===== src/rtl/svc_axi_stripe_rd_pkg.sv =====
// Shared definitions for the striped AXI paths: stripe index/offset widths,
// per-subordinate beat split, and the read reassembly state encoding.
package svc_axi_stripe_rd_pkg;

    typedef struct packed {
        logic       valid;
        logic [7:0] len;
    } stripe_split_t;

    typedef enum logic {
        R_HEAD,
        R_BURST
    } r_state_t;

    function automatic int unsigned stripe_idx_w(input int unsigned num_s);
        return $clog2(num_s);
    endfunction

    function automatic int unsigned stripe_off_w(input int unsigned data_width);
        return $clog2(data_width / 8);
    endfunction

    // k is the subordinate's beat offset from the burst start stripe.
    function automatic stripe_split_t stripe_split(input logic [7:0] k,
                                                   input logic [7:0] len,
                                                   input int unsigned s);
        stripe_split_t r;
        r.valid = (k <= len);
        r.len   = r.valid ? ((len - k) >> s) : '0;
        return r;
    endfunction

endpackage


===== src/rtl/svc_axi_stripe_ax.sv =====
// Splits one AXI address/len into per-subordinate stripe address, len and valid.
module svc_axi_stripe_ax
    import svc_axi_stripe_rd_pkg::*;
#(
    parameter int unsigned NUM_S            = 2,
    parameter int unsigned AXI_ADDR_WIDTH   = 8,
    parameter int unsigned AXI_DATA_WIDTH   = 16,
    parameter int unsigned S_AXI_ADDR_WIDTH = AXI_ADDR_WIDTH - $clog2(NUM_S)
) (
    input  logic [AXI_ADDR_WIDTH-1:0]         addr,
    input  logic [7:0]                        len,
    output logic [$clog2(NUM_S)-1:0]          start_idx,
    output logic [NUM_S-1:0]                  sub_valid,
    output logic [NUM_S*S_AXI_ADDR_WIDTH-1:0] sub_addr,
    output logic [NUM_S*8-1:0]                sub_len
);

    localparam int unsigned S   = stripe_idx_w(NUM_S);
    localparam int unsigned O   = stripe_off_w(AXI_DATA_WIDTH);
    localparam int unsigned SAW = S_AXI_ADDR_WIDTH;
    localparam logic [SAW-1:0] LO_MASK = SAW'((1 << O) - 1);
    localparam logic [SAW-1:0] BEAT    = SAW'(1 << O);

    logic [SAW-1:0] base;
    logic [S-1:0]   k;
    stripe_split_t  split;

    always_comb begin
        start_idx = S'(addr >> O);
        // Drop the stripe-select bits, keep the in-beat byte offset.
        base      = (SAW'(addr >> (O + S)) << O) | (SAW'(addr) & LO_MASK);
        sub_valid = '0;
        sub_addr  = '0;
        sub_len   = '0;
        k         = '0;
        split     = '0;
        for (int unsigned i = 0; i < NUM_S; i++) begin
            k                      = S'(i) - start_idx;
            split                  = stripe_split(8'(k), len, S);
            sub_valid[i]           = split.valid;
            sub_len[i*8 +: 8]      = split.len;
            sub_addr[i*SAW +: SAW] = base + ((S'(i) < start_idx) ? BEAT : '0);
        end
    end

endmodule


===== src/rtl/svc_skidbuf.sv =====
// Two-entry skid buffer: registered output, in_ready depends only on local state.
module svc_skidbuf #(
    parameter int unsigned WIDTH = 8
) (
    input  logic             clk,
    input  logic             rst,
    input  logic             in_valid,
    output logic             in_ready,
    input  logic [WIDTH-1:0] in_data,
    output logic             out_valid,
    input  logic             out_ready,
    output logic [WIDTH-1:0] out_data
);

    logic             skid_valid;
    logic [WIDTH-1:0] skid_data;

    assign in_ready = !skid_valid;

    always_ff @(posedge clk) begin
        if (rst) begin
            out_valid  <= 1'b0;
            skid_valid <= 1'b0;
        end else if (out_ready || !out_valid) begin
            if (skid_valid) begin
                out_valid  <= 1'b1;
                skid_valid <= 1'b0;
            end else begin
                out_valid  <= in_valid;
            end
        end else if (in_valid && in_ready) begin
            skid_valid <= 1'b1;
        end
    end

    always_ff @(posedge clk) begin
        if (out_ready || !out_valid) begin
            out_data <= skid_valid ? skid_data : in_data;
        end else if (in_valid && in_ready) begin
            skid_data <= in_data;
        end
    end

endmodule


===== src/rtl/svc_sync_fifo.sv =====
// Synchronous show-ahead FIFO with 2**ADDR_WIDTH entries.
module svc_sync_fifo #(
    parameter int unsigned WIDTH      = 8,
    parameter int unsigned ADDR_WIDTH = 3
) (
    input  logic             clk,
    input  logic             rst,
    input  logic             wr_en,
    input  logic [WIDTH-1:0] wr_data,
    output logic             full,
    input  logic             rd_en,
    output logic [WIDTH-1:0] rd_data,
    output logic             empty
);

    logic [WIDTH-1:0]    mem [2**ADDR_WIDTH];
    logic [ADDR_WIDTH:0] wr_ptr;
    logic [ADDR_WIDTH:0] rd_ptr;

    assign empty   = (wr_ptr == rd_ptr);
    assign full    = (wr_ptr[ADDR_WIDTH] != rd_ptr[ADDR_WIDTH]) &&
                     (wr_ptr[ADDR_WIDTH-1:0] == rd_ptr[ADDR_WIDTH-1:0]);
    assign rd_data = mem[rd_ptr[ADDR_WIDTH-1:0]];

    always_ff @(posedge clk) begin
        if (rst) begin
            wr_ptr <= '0;
            rd_ptr <= '0;
        end else begin
            if (wr_en && !full)  wr_ptr <= wr_ptr + (ADDR_WIDTH+1)'(1);
            if (rd_en && !empty) rd_ptr <= rd_ptr + (ADDR_WIDTH+1)'(1);
        end
    end

    always_ff @(posedge clk) begin
        if (wr_en && !full) mem[wr_ptr[ADDR_WIDTH-1:0]] <= wr_data;
    end

endmodule


===== src/rtl/svc_axi_stripe_rd.sv =====
// Striped AXI read: fans one AR burst out to NUM_S subordinates and merges
// their R beats back into address order for the manager.
module svc_axi_stripe_rd
    import svc_axi_stripe_rd_pkg::*;
#(
    parameter int unsigned NUM_S             = 2,
    parameter int unsigned AXI_ADDR_WIDTH    = 8,
    parameter int unsigned AXI_DATA_WIDTH    = 16,
    parameter int unsigned AXI_ID_WIDTH      = 4,
    parameter int unsigned S_AXI_ADDR_WIDTH  = AXI_ADDR_WIDTH - $clog2(NUM_S),
    parameter int unsigned OUTSTANDING_WIDTH = 3
) (
    input  logic                              clk,
    input  logic                              rst,
    input  logic                              s_axi_arvalid,
    output logic                              s_axi_arready,
    input  logic [AXI_ADDR_WIDTH-1:0]         s_axi_araddr,
    input  logic [AXI_ID_WIDTH-1:0]           s_axi_arid,
    input  logic [7:0]                        s_axi_arlen,
    input  logic [2:0]                        s_axi_arsize,
    input  logic [1:0]                        s_axi_arburst,
    output logic                              s_axi_rvalid,
    input  logic                              s_axi_rready,
    output logic [AXI_ID_WIDTH-1:0]           s_axi_rid,
    output logic [AXI_DATA_WIDTH-1:0]         s_axi_rdata,
    output logic [1:0]                        s_axi_rresp,
    output logic                              s_axi_rlast,
    output logic [NUM_S-1:0]                  m_axi_arvalid,
    input  logic [NUM_S-1:0]                  m_axi_arready,
    output logic [NUM_S*S_AXI_ADDR_WIDTH-1:0] m_axi_araddr,
    output logic [NUM_S*AXI_ID_WIDTH-1:0]     m_axi_arid,
    output logic [NUM_S*8-1:0]                m_axi_arlen,
    output logic [NUM_S*3-1:0]                m_axi_arsize,
    output logic [NUM_S*2-1:0]                m_axi_arburst,
    input  logic [NUM_S-1:0]                  m_axi_rvalid,
    output logic [NUM_S-1:0]                  m_axi_rready,
    input  logic [NUM_S*AXI_ID_WIDTH-1:0]     m_axi_rid,
    input  logic [NUM_S*AXI_DATA_WIDTH-1:0]   m_axi_rdata,
    input  logic [NUM_S*2-1:0]                m_axi_rresp,
    input  logic [NUM_S-1:0]                  m_axi_rlast
);

    localparam int unsigned S   = stripe_idx_w(NUM_S);
    localparam int unsigned AW  = AXI_ADDR_WIDTH;
    localparam int unsigned DW  = AXI_DATA_WIDTH;
    localparam int unsigned IW  = AXI_ID_WIDTH;
    localparam int unsigned ARW = AW + IW + 8 + 3 + 2;

    logic                          ar_valid, ar_ready, ar_accept;
    logic [ARW-1:0]                ar_data;
    logic [AW-1:0]                 ar_addr;
    logic [IW-1:0]                 ar_id;
    logic [7:0]                    ar_len;
    logic [2:0]                    ar_size;
    logic [1:0]                    ar_burst;
    logic [S-1:0]                  ar_start;
    logic [NUM_S-1:0]              split_valid;
    logic [NUM_S*S_AXI_ADDR_WIDTH-1:0] split_addr;
    logic [NUM_S*8-1:0]            split_len;
    logic                          fifo_full, fifo_empty, fifo_pop;
    logic [S-1:0]                  head_start;
    logic [7:0]                    head_len;
    r_state_t                      r_state, r_state_nxt;
    logic [S-1:0]                  r_idx, cur_idx;
    logic [7:0]                    remaining, cur_rem;
    logic                          r_take, m_xfer;
    logic [NUM_S-1:0]              rlast_unused;

    // Manager-side rlast comes from the burst length, not the subordinates.
    assign rlast_unused = m_axi_rlast;

    svc_skidbuf #(.WIDTH(ARW)) u_ar_skid (
        .clk      (clk),
        .rst      (rst),
        .in_valid (s_axi_arvalid),
        .in_ready (s_axi_arready),
        .in_data  ({s_axi_araddr, s_axi_arid, s_axi_arlen, s_axi_arsize, s_axi_arburst}),
        .out_valid(ar_valid),
        .out_ready(ar_ready),
        .out_data (ar_data)
    );

    assign {ar_addr, ar_id, ar_len, ar_size, ar_burst} = ar_data;

    svc_axi_stripe_ax #(
        .NUM_S           (NUM_S),
        .AXI_ADDR_WIDTH  (AW),
        .AXI_DATA_WIDTH  (DW),
        .S_AXI_ADDR_WIDTH(S_AXI_ADDR_WIDTH)
    ) u_ax (
        .addr     (ar_addr),
        .len      (ar_len),
        .start_idx(ar_start),
        .sub_valid(split_valid),
        .sub_addr (split_addr),
        .sub_len  (split_len)
    );

    assign ar_ready  = !fifo_full && ((m_axi_arvalid & ~m_axi_arready) == '0);
    assign ar_accept = ar_valid && ar_ready;

    always_ff @(posedge clk) begin
        if (rst)            m_axi_arvalid <= '0;
        else if (ar_accept) m_axi_arvalid <= split_valid;
        else                m_axi_arvalid <= m_axi_arvalid & ~m_axi_arready;
    end

    always_ff @(posedge clk) begin
        if (ar_accept) begin
            m_axi_araddr  <= split_addr;
            m_axi_arlen   <= split_len;
            m_axi_arid    <= {NUM_S{ar_id}};
            m_axi_arsize  <= {NUM_S{ar_size}};
            m_axi_arburst <= {NUM_S{ar_burst}};
        end
    end

    svc_sync_fifo #(.WIDTH(S + 8), .ADDR_WIDTH(OUTSTANDING_WIDTH)) u_burst_fifo (
        .clk    (clk),
        .rst    (rst),
        .wr_en  (ar_accept),
        .wr_data({ar_start, ar_len}),
        .full   (fifo_full),
        .rd_en  (fifo_pop),
        .rd_data({head_start, head_len}),
        .empty  (fifo_empty)
    );

    // In R_HEAD the burst position comes straight from the FIFO head, so a new
    // burst streams without a load bubble.
    always_comb begin
        cur_idx      = (r_state == R_HEAD) ? head_start : r_idx;
        cur_rem      = (r_state == R_HEAD) ? head_len   : remaining;
        r_take       = !fifo_empty && (!s_axi_rvalid || s_axi_rready);
        m_axi_rready = '0;
        if (r_take) m_axi_rready[cur_idx] = 1'b1;
        m_xfer       = r_take && m_axi_rvalid[cur_idx];
        fifo_pop     = m_xfer && (cur_rem == 8'd0);
        r_state_nxt  = r_state;
        if (m_xfer) r_state_nxt = (cur_rem == 8'd0) ? R_HEAD : R_BURST;
    end

    always_ff @(posedge clk) begin
        if (rst) begin
            r_state      <= R_HEAD;
            r_idx        <= '0;
            remaining    <= '0;
            s_axi_rvalid <= 1'b0;
        end else begin
            r_state <= r_state_nxt;
            if (m_xfer) begin
                r_idx        <= cur_idx + S'(1);
                remaining    <= cur_rem - 8'd1;
                s_axi_rvalid <= 1'b1;
            end else if (s_axi_rready) begin
                s_axi_rvalid <= 1'b0;
            end
        end
    end

    always_ff @(posedge clk) begin
        if (m_xfer) begin
            s_axi_rdata <= m_axi_rdata[int'(cur_idx)*DW +: DW];
            s_axi_rid   <= m_axi_rid[int'(cur_idx)*IW +: IW];
            s_axi_rresp <= m_axi_rresp[int'(cur_idx)*2 +: 2];
            s_axi_rlast <= (cur_rem == 8'd0);
        end
    end

endmodule


===== config.mk =====
export PLATFORM = ihp-sg13g2
export DESIGN_NAME = svc_axi_stripe_rd
export DESIGN_NICKNAME = d
export VERILOG_FILES = /design/src/rtl/svc_axi_stripe_rd_pkg.sv /design/src/rtl/svc_axi_stripe_ax.sv /design/src/rtl/svc_skidbuf.sv /design/src/rtl/svc_sync_fifo.sv /design/src/rtl/svc_axi_stripe_rd.sv
export SDC_FILE = /design/constraint.sdc
export NUM_CORES = 1
export LEC_CHECK = 0
export ABC_AREA = 1
export ABC_CLOCK_PERIOD_IN_PS = 5910
export BUFFER_PORTS_ARGS = -buffer_cell sg13g2_buf_4
export CAP_MARGIN = 20
export CORE_ASPECT_RATIO = 1.2
export CORE_MARGIN = 17
export CORE_UTILIZATION = 54
export DETAILED_ROUTE_END_ITERATION = 7
export GPL_TIMING_DRIVEN = 0
export PLACE_DENSITY = 0.81
export SKIP_LAST_GASP = 1
export SYNTH_ARGS = -nofsm -noshare
export SYNTH_HDL_FRONTEND = slang
export SYNTH_HIERARCHICAL = 1
export SYNTH_SLANG_ARGS = --single-unit

===== constraint.sdc =====
create_clock -name clk -period 5.91 [get_ports clk]
set_input_delay 0 -clock clk [delete_from_list [all_inputs] [get_ports clk]]
set_output_delay 0 -clock clk [all_outputs]
set_load 0.03 [all_outputs]

; ---- Word-level counts from Yosys, hierarchy flattened
; Memory sizes are Yosys's and may differ from the RTL's. A register that Yosys moved wholly into a read port is not among the register bits.
; Cells that the tools add are included.
[word_totals]
elab_cells = 87
inputBits = 79
memories = 1
ram_bits = 72
regBits = 144
out_inout_bits = 77
[memory_table]
columns = name, depth, width, read_ports, rd_clocked_by_memory_dff, wr, line
row1 = u_burst_fifo.mem, 8, 9, 1, 1, 1, svc_sync_fifo.sv:16  ; logic [WIDTH-1:0] mem [2**ADDR_WIDTH];
[op_classes]
reduce_logical = 22
bitwise = 4
muxes = 18
n_eq_ne = 3
n_addsub = 9
shifts = 3
magnitude_cmp = 5
[ops]
columns = operator, n
row1 = indexed part select 32 x 6 -> 16 bit, 1
row2 = 2-to-1 mux 25 bit, 1
row3 = less-or-equal comparator 1 x 8 -> 1 bit, 2
row4 = subtractor 8 x 1 -> 8 bit, 2
row5 = logical AND 1 bit, 10
row6 = 2-to-1 mux 1 bit, 10
row7 = "adder 4 x 1 -> 4 bit, second input constant", 2
row8 = zero test 8 bit, 1
row9 = 2-to-1 mux 8 bit, 1
row10 = indexed part select 8 x 4 -> 4 bit, 1
row11 = "subtractor 8 x 1 -> 8 bit, second input constant", 1
row12 = adder 7 bit, 1
row13 = OR 7 x 1 -> 7 bit, 1
row14 = 2-to-1 mux 2 bit, 3
row15 = 2-to-1 mux 3 bit, 2
row16 = zero test 1 bit, 5
row17 = == test 4 bit, 1
row18 = indexed part select 4 x 3 -> 2 bit, 1
row19 = == test 3 bit, 1
row20 = AND 2 bit, 1
row21 = zero test 2 bit, 1
row22 = logical OR 1 bit, 2
row23 = "< comparator 1 x 2 -> 1 bit, second input constant", 1
row24 = inverter 2 bit, 1
row25 = other kinds (10), 11

; ---- Depth between registers and ports, before layout
; Gate-level depths: netlist (run 1).
[logic_depth]
depth_word = 8
mapped_depth = 21
ltp_nobuf = 18

; ---- Cells and area by module
; The synthesis (run 1) kept the hierarchy.
[modules_own_cells]
columns = module, cells_each, seq_area_each_um2, n_inst, area_each_um2
row1 = svc_sync_fifo, 526, 4066.1, 1, 7976.1
row2 = svc_axi_stripe_rd, 322, 3674.2, 1, 6188.9
row3 = svc_skidbuf, 305, 2547.4, 1, 4467.1
row4 = svc_axi_stripe_ax, 84, 0.0, 1, 736.6

; ---- Least setup slack after synthesis (run 1)
; OpenSTA, ideal clock, no wires.
[synth_timing]
path_kind = register -> register
start = reg with a tool-made name
end = reg with a tool-made name
t_required_ns = 5.786
synth_period_minus_slack_ns = 2.123
path_buffers = 4
path_slack_ns = 3.787
t_arrival_ns = 1.999
path_stages_with_launch = 21
cell_sequence = dfrbpq_1 -> buf_2 -> inv_1 -> buf_1 -> o21ai_1 -> o21ai_1 -> mux2_1 -> inv_1 -> o21ai_1 -> buf_2 -> inv_1 -> nor2_1 -> nand2_1 -> nand2_1 -> buf_4 -> nand2_2 -> inv_2 -> nand2_2 -> nor2b_1 -> nor2_1 -> nor2_1

==> run_results.csv, run 1 <==
group,metric,value,unit
outcome,status,"complete, no violations",
critical_path,worstSetupPathType,"reg2reg",
routing,wl_per_cell,25.7,µm
critical_path,crit_required,6080,ps
clocking,clk-insertion-delay-late,300,ps
sta,max-slew-margin-rel,0.881,
critical_path,reg2reg_slack,2620,ps
min_path,hold_path.class,"in2reg",
synthesis,synth-seq-cells,210,
floorplanning,die_area,50000,µm²
sta,tns,0,ps
clocking,ctsHtreeMaxLevel,2,
clocking,clockBufferDepth,3,
floorplanning,core,35200,µm²
cells_and_area,diodes,0,
synthesis,netlist-cell-type-count,28,
placement,port_buffers,153,
placement,dp_hpwl,33200,µm
placement,placed_cell_area,23600,µm²
grt,grt_pass1_wl,69500,µm
cells_and_area,final_core_util,0.749,
power,p_per_area,163,nW/µm²
sta,slew_viol_final,0,
power,ir_worst_vdd,1.80,mV
floorplanning,start_util,0.551,
sta,period_share,0.556,
grt,antenna_found_initial,0,
routing,finalWirelength,45900,µm
synthesis,synth_area,19400,µm²
placement,gp_congestion,0.535,
clocking,cts_buffers,32,
synthesis,yosysWarnings,6,
routing,route.vias.total,9993,
placement,dp_cells,1668,
floorplanning,die_h,241,µm
grt,grt-ovfl-total,0,
sta,fin_crit,3290,ps
critical_path,worstReg2RegEnd,"s_axi_rdata[11]",
clocking,root_buffer,"buf_8",
sta,finalSetupViolCount,0,
sta,rsz0062_at_grt,"false",
floorplanning,fp-row-count,54,
cells_and_area,area_growth,36.0,%
flow_run,drv_cap,0,
clocking,clock_sinks,210,
synthesis,synth_area_per_cell,15.7,µm²
cells_and_area,drive_gt1_frac,0.146,
routing,avgViaCountPerCell,5.61,
power,leakagePower,769,nW
grt,grt_max_degree,9,
grt,grt_pass1_vias,9827,
floorplanning,pin_count,156,
clocking,cts_setup_buffers,0,
clocking,cts_resized,0,
critical_path,crit_path_start_kind,"flip-flop",
routing,antenna_left,0,
critical_path,crit_arrival,3450,ps
synthesis,ys_seq_area_frac,0.531,
critical_path,endpoint_kind,"flip-flop",
floorplanning,die_w,207,µm
cells_and_area,layout.cells.non_filler,1782,
sta,whs,184,ps
sta,fin_skew,7.83,ps
cells_and_area,nets,1861,
cells_and_area,design_area,26300,µm²
grt,grt_use_total,0.121,
synthesis,postSynthCellCount,1237,
sta,drv_fanout,0,
critical_path,cp-endpoint,"s_axi_rdata[11]",
floorplanning,taps,0,
sta,fmax,304,MHz
sta,max_slew.worst_pin.slew,298,ps
routing,drt_pre_antenna_iters,6,
clocking,path_clk_slew,30,ps
routing,drt_iter0_drc,729,
critical_path,critPathMaxFanout,8,
routing,route.detailed.drc,0,
clocking,cts_tree,"done",
cells_and_area,nFillCells,1457,
sta,hold_viol_final,0,
critical_path,rr_worst_depth,24,
[registers in the layout, indices dropped and copies added (netlist names), named ones only]
name and count:
m_axi_araddr 14, u_burst_fifo/rd_ptr 4, u_ar_skid/out_data 25, s_axi_rlast 1, u_ar_skid/skid_valid 1, m_axi_arvalid 2, s_axi_rdata 16, remaining 8
u_burst_fifo/mem 72, s_axi_rvalid 1, u_ar_skid/out_valid 1, m_axi_arburst 2, s_axi_rresp 2, s_axi_rid 4, r_state 1, u_burst_fifo/wr_ptr 4
m_axi_arsize 3, u_ar_skid/skid_data 25, m_axi_arlen 16, m_axi_arid 4, r_idx 1
[through the flow]
stage	power, W	worst slack (ps)
3_3_place_gp	0.00301	3410
3_5_place_dp	0.00305	2880
6_report	0.00431	2620
4_1_cts	0.00429	2830
5_1_grt	0.00443	2390
2_1_floorplan	0.00272	3790
[cell usage after synthesis]
cell type	count	share of area
a221oi_1	1	0.00075
inv_4	2	0.0011
nand2b_1	32	0.015
mux2_1	48	0.045
tielo	1	0.00037
buf_1	58	0.022
nor3_1	8	0.0037
nor2b_1	9	0.0042
a21oi_1	66	0.031
inv_2	3	0.0011
dfrbpq_1	210	0.53
buf_16	4	0.0094
xnor2_1	9	0.0067
buf_2	21	0.0098
nor2_1	65	0.024
buf_4	9	0.0067
nand2_2	15	0.0084
tiehi	3	0.0011
buf_8	6	0.0073
a21o_1	2	0.0013
xor2_1	8	0.0060
nor3_2	3	0.0025
nand4_1	8	0.0045
nand2_1	364	0.14
inv_1	68	0.019
nor2_2	10	0.0056
nand3_1	88	0.041
o21ai_1	116	0.054
[cells by family (layout without fill, tap and decap cells)]
group | after synthesis | in the layout | synth area share
and+or+nand+nor | 602 | 602 | 0.246
AOI/OAI and AO/OA | 185 | 185 | 0.0873
buffers and inverters | 171 | 508 | 0.0763
muxes | 48 | 48 | 0.0450
xor gates and xnor gates | 17 | 17 | 0.0127
other | 4 | 212 | 0.00150
DFF | 210 | 210 | 0.531
[worst max-delay path, stage by stage, from the launching register on]
cell      delay (ps)
dfrbpq_1         170
buf_2             90
buf_1            180
inv_1             80
buf_1            150
buf_2            120
buf_1            160
a21oi_1          110
o21ai_1          110
o21ai_1           80
mux2_1           130
inv_1             50
o21ai_1          110
buf_2            130
buf_1            180
inv_1             70
nor2_1           130
nand2_1          120
nand2_1          120
buf_4            130
buf_1            200
buf_4            170
buf_1            190
nor2_1            70
a21oi_1           90
[area by class of cell]
cell class                      count  area (µm²)  area share
Multi-Input combinational cell    852        7570       0.287
Timing Repair Buffer              303        4040       0.153
Inverter                           73         414      0.0157
Tie cell                          212        1540      0.0584
Clock buffer                       34        1430      0.0544
Sequential cell                   210       10300       0.390
Buffer                             98        1070      0.0404
[power by group]
group	total (W)	switching (W)	internal [W]
clock network	0.00118	0.000407	0.000770
registers	0.00233	0.0000995	0.00223
logic	0.000798	0.000426	0.000372
[metal layers]
metal,wire length [µm],global-route usage,up-vias
Metal1,-,-,5032
Metal2,24400,0.327,4518
Metal3,17900,0.165,433
Metal4,3530,0.00992,10
Metal5,42,0,-
[layout by cell type, fill, tap and decap left out, types with 2 or more instances in the layout]
| master | n |
|---|---|
| nand2_1 | 364 |
| dfrbpq_1 | 210 |
| tiehi | 210 |
| buf_4 | 162 |
| buf_1 | 128 |
| o21ai_1 | 116 |
| nand3_1 | 88 |
| dlygate4sd3_1 | 80 |
| inv_1 | 68 |
| a21oi_1 | 66 |
| nor2_1 | 65 |
| mux2_1 | 48 |
| buf_16 | 33 |
| nand2b_1 | 32 |
| buf_2 | 21 |
| nand2_2 | 15 |
| buf_8 | 11 |
| nor2_2 | 10 |
| nor2b_1 | 9 |
| xnor2_1 | 9 |
| xor2_1 | 8 |
| nor3_1 | 8 |
| nand4_1 | 8 |
| nor3_2 | 3 |
| inv_2 | 3 |
| inv_4 | 2 |
| a21o_1 | 2 |
| tielo | 2 |
[how the worst min path moves through the flow]
stage                                from                      end  slack [ps]  depth (start not counted)
after floorplan                       rst         m_axi_arvalid[0]          50                          1
after global placement    s_axi_araddr[4]  u_ar_skid/skid_data[21]         180                          3
after detailed placement              rst             s_axi_rvalid         170                          2
after CTS                 m_axi_rvalid[1]           s_axi_rdata[2]         120                          5
after global routing      m_axi_rvalid[1]           s_axi_rdata[2]         180                          5
final                     m_axi_rvalid[1]           s_axi_rdata[2]         180                          5
[repair_timing]
action / in CTS / in global routing
setup endpoints to repair: 0 / 0
hold buffers: 80 / 0
endpoints found under the hold margin: 79 / 0
Power figures use the tool's default switching activity.
==> inputs of run 2 (changes only) <==
- ABC_AREA: 1 -> 0
- ABC_CLOCK_PERIOD_IN_PS: 5910 -> 2700
- CORE_UTILIZATION: 54 -> 52
- PLACE_DENSITY: 0.81 -> 0.82
- clock period: 5.91 -> 2.7 ns (I/O delays scaled with it)
==> run 2 against run 1 <==
Net effect:
- synthesized cell count decreased by 36%
- flip-flop and latch count unchanged
- maximum frequency increased by 29%
- hold slack got worse by 160 ps
- setup slack got worse by 2500 ps
- sequential power increased by 120%
- first-iteration DRC count decreased by 41%
- utilization decreased by 1.3 points
- global-route usage decreased by 1.7 points
==> run_results.csv, run 2 <==
group,metric,value,unit
synthesis,synth_area_per_cell,23.2,µm²
floorplanning,die_w,206,µm
clocking,path_clk_slew,30,ps
power,combPwrFrac,0.184,
power,p_per_area,377,nW/µm²
clocking,cts_tree,"done",
synthesis,synth-seq-cells,210,
critical_path,worstReg2RegEnd,"u_burst_fifo/rd_ptr[3]",
sta,slew_viol_final,0,
floorplanning,die_area,49300,µm²
grt,grt-ovfl-total,0,
power,ir_worst_vdd,3.72,mV
cells_and_area,nets,1394,
placement,dp_hpwl,28000,µm
power,power.share.clock,0.273,
critical_path,crit_required,2880,ps
sta,max_slew.worst_pin.slew,302,ps
synthesis,synthTopCellsByArea,"dfrbpq_1 56%, mux2_1 20%, a21oi_1 3.9%",
critical_path,crit_path_start_kind,"flip-flop",
power,p_sw,0.00194,W
routing,drt_iter0_drc,430,
routing,route.vias.total,7470,
sta,fin_skew,13.9,ps
cells_and_area,drive_gt1_frac,0.196,
grt,grt_max_degree,9,
floorplanning,start_util,0.537,
cells_and_area,mostFrequentLayoutCells,"210 x dfrbpq_1, 210 x tiehi, 199 x mux2_1, 161 x buf_4, 83 x buf_1",
sta,period_share,0.946,
sta,max-slew-margin-rel,0.879,
cells_and_area,largest_register_ffs,72,
cells_and_area,area_growth,37.1,%
placement,gp_congestion,0.556,
sta,finalSetupViolCount,0,
sta,fmax,392,MHz
critical_path,reg2reg_slack,150,ps
sta,drv_fanout,0,
power,leakagePower,806,nW
sta,fin_crit,2550,ps
power,p_int,0.00755,W
critical_path,worstSetupPathType,"reg2reg",
clocking,cts_buffers,32,
placement,dp_cells,1213,
flow_run,drv_cap,0,
grt,grt_pass1_vias,7856,
floorplanning,core,34200,µm²
synthesis,postSynthCellCount,791,
grt,antenna_found_initial,0,
grt,grt_use_total,0.104,
sta,hold_viol_final,0,
min_path,hold_depth,3,
floorplanning,pin_count,156,
clocking,clk-insertion-delay-late,300,ps
routing,wl_per_cell,29.7,µm
placement,port_buffers,153,
synthesis,ys_seq_area_frac,0.560,
critical_path,critPathMaxFanout,8,
sta,tns,0,ps
clocking,root_buffer,"buf_8",
routing,route.detailed.drc,0,
routing,avgViaCountPerCell,5.68,
synthesis,synth_ff_type,"dfrbpq_1",
sta,rsz0062_at_grt,"false",
power,pwr-share-seq,0.543,
routing,drt_pre_antenna_iters,4,
synthesis,synth_top_area_frac,0.560,
cells_and_area,layout.cells.non_filler,1315,
clocking,clockBufferDepth,3,
synthesis,synth.top_cells.by_count,"210 x dfrbpq_1, 199 x mux2_1, 78 x a21oi_1",
floorplanning,die_h,240,µm
min_path,min-delay-start,"m_axi_rresp[0]",
synthesis,yosysWarnings,6,
critical_path,crit_arrival,2730,ps
floorplanning,fp-row-count,53,
power,netSwitchingFraction,0.204,
synthesis,synth_area,18400,µm²
cells_and_area,diodes,0,
grt,grt_pass1_wl,58900,µm
critical_path,endpoint_kind,"flip-flop",
clocking,clock_sinks,210,
synthesis,yosysMostFrequentCell,"dfrbpq_1",
min_path,hold_path.class,"in2reg",
floorplanning,taps,0,
routing,antenna_left,0,
outcome,status,"complete, no violations",
synthesis,synth.largest_area_cell,"dfrbpq_1",
min_path,worstHoldEndpoint,"s_axi_rresp[0]",
synthesis,netlist-cell-type-count,39,
power,power.total,0.00949,W
critical_path,rr_worst_depth,17,
clocking,ctsHtreeMaxLevel,2,
routing,finalWirelength,39100,µm
## run 2: cell count changes after synthesis, moves of 17 or more
cell	before	now
buf_1	58	37
inv_1	68	10
nand2_1	364	14
nand3_1	88	6
mux2_1	48	199
and2_1	0	33
mux4_1	0	18
nor2_1	65	48
nand2b_1	32	6
o21ai_1	116	12
## run 2: power groups by stage
stage | clock network, W | logic, W | registers [W]
2_1_floorplan | 0 | 0.000698 | 0.00538
3_3_place_gp | 0 | 0.00155 | 0.00516
3_5_place_dp | 0 | 0.00161 | 0.00516
4_1_cts | 0.00260 | 0.00172 | 0.00513
5_1_grt | 0.00271 | 0.00185 | 0.00519
6_report | 0.00259 | 0.00175 | 0.00515
## run 2: logic make-up (layout without fill, tap and decap cells)
logic type,count (synthesis),count (layout),synth area share
compound gates,103,103,0.0528
mux,217,217,0.234
other cells,4,212,0.00158
simple gates,159,159,0.0836
flops,210,210,0.560
xor+xnor,17,17,0.0134
buf+inv,81,397,0.0547
## run 2: repair_timing
item / in CTS / in global routing
resized for setup: 19 / 6
pin swaps: 2 / 1
hold endpoints to repair: 77 / 2
hold buffers: 65 / 2
setup buffers: 1 / 2
endpoints found under the setup margin: 105 / 79
## run 2: worst max path at each step
stage,to,cells past startpoint
2_1_floorplan,u_burst_fifo/rd_ptr[3],13
3_3_place_gp,u_burst_fifo/rd_ptr[3],13
3_5_place_dp,u_burst_fifo/rd_ptr[3],16
4_1_cts,u_burst_fifo/mem[6][3],16
5_1_grt,u_burst_fifo/mem[4][4],15
6_report,u_burst_fifo/rd_ptr[3],17
## run 2: critical path, stage by stage, from the launching register on
cell      delay, ps
dfrbpq_1        170
buf_2           110
buf_4           180
buf_2           160
buf_8           130
mux4_1          250
mux2_1          120
mux2_1          120
buf_4           110
mux2_1          170
nand2_2          80
buf_4           100
buf_2           130
nor3_2          110
buf_8           110
nand4_1         140
or3_1           160
a21oi_1          70
## run 2: layout make-up
| type | instances | area, µm² |
|---|---|---|
| multi-input combinational | 496 | 7060 |
| sequential | 210 | 10300 |
| inverter | 11 | 61.7 |
| clock buffer | 34 | 1430 |
| fill | 1305 | 9050 |
| buffer | 69 | 942 |
| timing repair buffer | 283 | 3860 |
| tie | 212 | 1540 |
## run 2: metrics by stage
stage / hold slack (ps) / area, µm² / setup WS [ps] / utilization
floorplan: 52.7 / 19900 / 449 / -
global placement: 194 / 22100 / -44.2 / 0.646
detailed placement: 199 / 22500 / -752 / 0.659
CTS: 0.700 / 25100 / 2.98 / 0.734
global route: 14.4 / 25200 / 0.105 / 0.736
finish: 18.9 / 25200 / 147 / 0.736
## run 2: metal layers
layer / GRT usage / wire length [µm]
Metal2: 0.281 / 22600
Metal3: 0.147 / 15200
Metal4: 0.00408 / 1250
Metal5: 0 / 0
==> inputs of run 3 (changes only) <==
- CAP_MARGIN: 20 -> default
- CORE_ASPECT_RATIO: 1.2 -> default
- GPL_TIMING_DRIVEN: 0 -> default
==> run 3 against run 2 <==
Net effect:
- highest routed layer unchanged
- flip-flop and latch count unchanged
- sequential share of layout area increased by 1.6 points
- die area decreased by 0.11%
- hold slack got worse by 18 ps
- first-iteration DRC count decreased by 17%
- total power decreased by 1.1%
- setup slack improved by 36 ps
- critical endpoint is now s_axi_rdata[15]
- register-to-register slack improved by 40 ps
- final cell count decreased by 4.7%
==> run_results.csv, run 3 (synthesis results as in run 2) <==
group,metric,value,unit
outcome,status,"complete, no violations",
cells_and_area,nets,1332,
sta,fin_crit,2520,ps
routing,drt_pre_antenna_iters,4,
clocking,clockBufferDepth,3,
critical_path,critPathMaxFanout,8,
floorplanning,core,34800,µm²
sta,fmax,397,MHz
critical_path,crit_path_cell_trace,"buf_1, mux4_1, mux2_1, mux2_1, buf_1, buf_1, mux2_1, dlygate4sd3_1, mux2_1",
floorplanning,die_area,49300,µm²
cells_and_area,drive_gt1_frac,0.168,
clocking,hold_buffers,70,
sta,slew_viol_final,0,
critical_path,worstSetupPathType,"reg2reg",
clocking,cts_resized,0,
floorplanning,die_w,222,µm
clocking,cts_setup_buffers,0,
power,p_per_area,387,nW/µm²
sta,drv_fanout,0,
clocking,path_clk_slew,30,ps
placement,dp_slack,262,ps
routing,wl_per_cell,27.9,µm
clocking,cts_tree,"done",
cells_and_area,final_core_util,0.697,
routing,wl_metal2,20600,µm
floorplanning,taps,0,
critical_path,cp_slowest_cell,"dlygate4sd3_1",
grt,antenna_found_initial,0,
grt,grt_pass1_vias,7507,
sta,whs,0.806,ps
routing,finalWirelength,34900,µm
routing,drt_iter0_drc,358,
clocking,cts_buffers,32,
cells_and_area,diodes,0,
cells_and_area,mostFrequentLayoutCells,"210 x dfrbpq_1, 210 x tiehi, 199 x mux2_1, 154 x buf_4, 78 x a21oi_1",
placement,dp_hpwl,24900,µm
sta,period_share,0.932,
grt,grt-ovfl-total,0,
floorplanning,fp-row-count,49,
routing,antenna_left,0,
cells_and_area,nFillCells,1404,
routing,wl_metal4,403,µm
critical_path,crit_required,2880,ps
routing,avgViaCountPerCell,5.51,
power,leakagePower,875,nW
sta,rsz0062_at_grt,"false",
sta,layout_setup_ws,182,ps
critical_path,crit_path_start_kind,"flip-flop",
sta,tns,0,ps
critical_path,crit_arrival,2700,ps
clocking,clk-insertion-delay-late,300,ps
routing,wl_metal3,13900,µm
min_path,hold_path.class,"in2reg",
clocking,root_buffer,"buf_8",
placement,gp_congestion,0.538,
critical_path,endpoint_kind,"flip-flop",
critical_path,cp_slowest_stage_delay,390,ps
placement,port_buffers,153,
sta,max_slew.worst_pin.slew,413,ps
critical_path,cpMostUsedCell,"mux2_1",
floorplanning,start_util,0.529,
sta,max-slew-margin-rel,0.835,
grt,grt_max_degree,9,
power,ir_worst_vdd,3.07,mV
floorplanning,die_h,222,µm
flow_run,drv_cap,0,
power,power.total,0.00938,W
grt,grt_use_total,0.0933,
grt,grt_pass1_wl,53900,µm
routing,route.detailed.drc,0,
sta,fin_skew,7.32,ps
cells_and_area,area_growth,32.0,%
cells_and_area,largest_register_ffs,72,
floorplanning,pin_count,156,
clocking,ctsHtreeMaxLevel,2,
sta,finalSetupViolCount,0,
routing,route.vias.total,6908,
sta,hold_viol_final,0,
clocking,clock_sinks,210,
-- run 3: cell types whose count changed in the layout (fill, tap and decap cells not counted), sizes merged --
cell / change
buf: -66
dlygate4sd3: +4
-- run 3: cell type report --
cell class	count	area, µm²	area share
clock buffers	34	1430	0.0591
inverters	11	61.7	0.00254
repair buffers	290	3870	0.160
multi-input cells	496	7050	0.291
flip-flops and latches	210	10300	0.424
tie cells	212	1540	0.0635
-- run 3: metal layers --
| metal | up-vias | part of all wire | global-route usage |
|---|---|---|---|
| Metal1 | 3709 | - | - |
| Metal2 | 3121 | 0.59 | 0.250 |
| Metal3 | 78 | 0.40 | 0.134 |
| Metal4 | 0 | 0.012 | 0.00151 |
| Metal5 | - | 0 | 0 |
-- run 3: where the power goes --
group | switching (W) | internal, W
logic | 0.000749 | 0.000904
clock network | 0.000888 | 0.00169
registers | 0.000234 | 0.00492
total | 0.00187 | 0.00751
-- run 3: through the flow --
step	area (µm²)	std cells
after CTS	24200	1252
after global routing	24200	1253
after detailed placement	21700	1148
final	24200	1253
after floorplan	19900	999
after global placement	21700	1148
-- run 3: worst paths after layout --
kind | start | slack, ps | to | cells past startpoint
worst max-delay path | flip-flop | 180 | s_axi_rdata[15] | 9
worst min-delay path | m_axi_rdata[30] | 0.8 | s_axi_rdata[14] | 3
worst max register to register | flip-flop | 180 | s_axi_rdata[15] | 9
worst min register to register | u_ar_skid/out_data[0] | 310 | u_ar_skid/out_data[0] | 2
-- run 3: critical path, delay by kind of cell (launching register included) --
kind                   cells  cell delay, ps
multiplexers               5             890
buffers and inverters      4            1260
flip-flops                 1             250
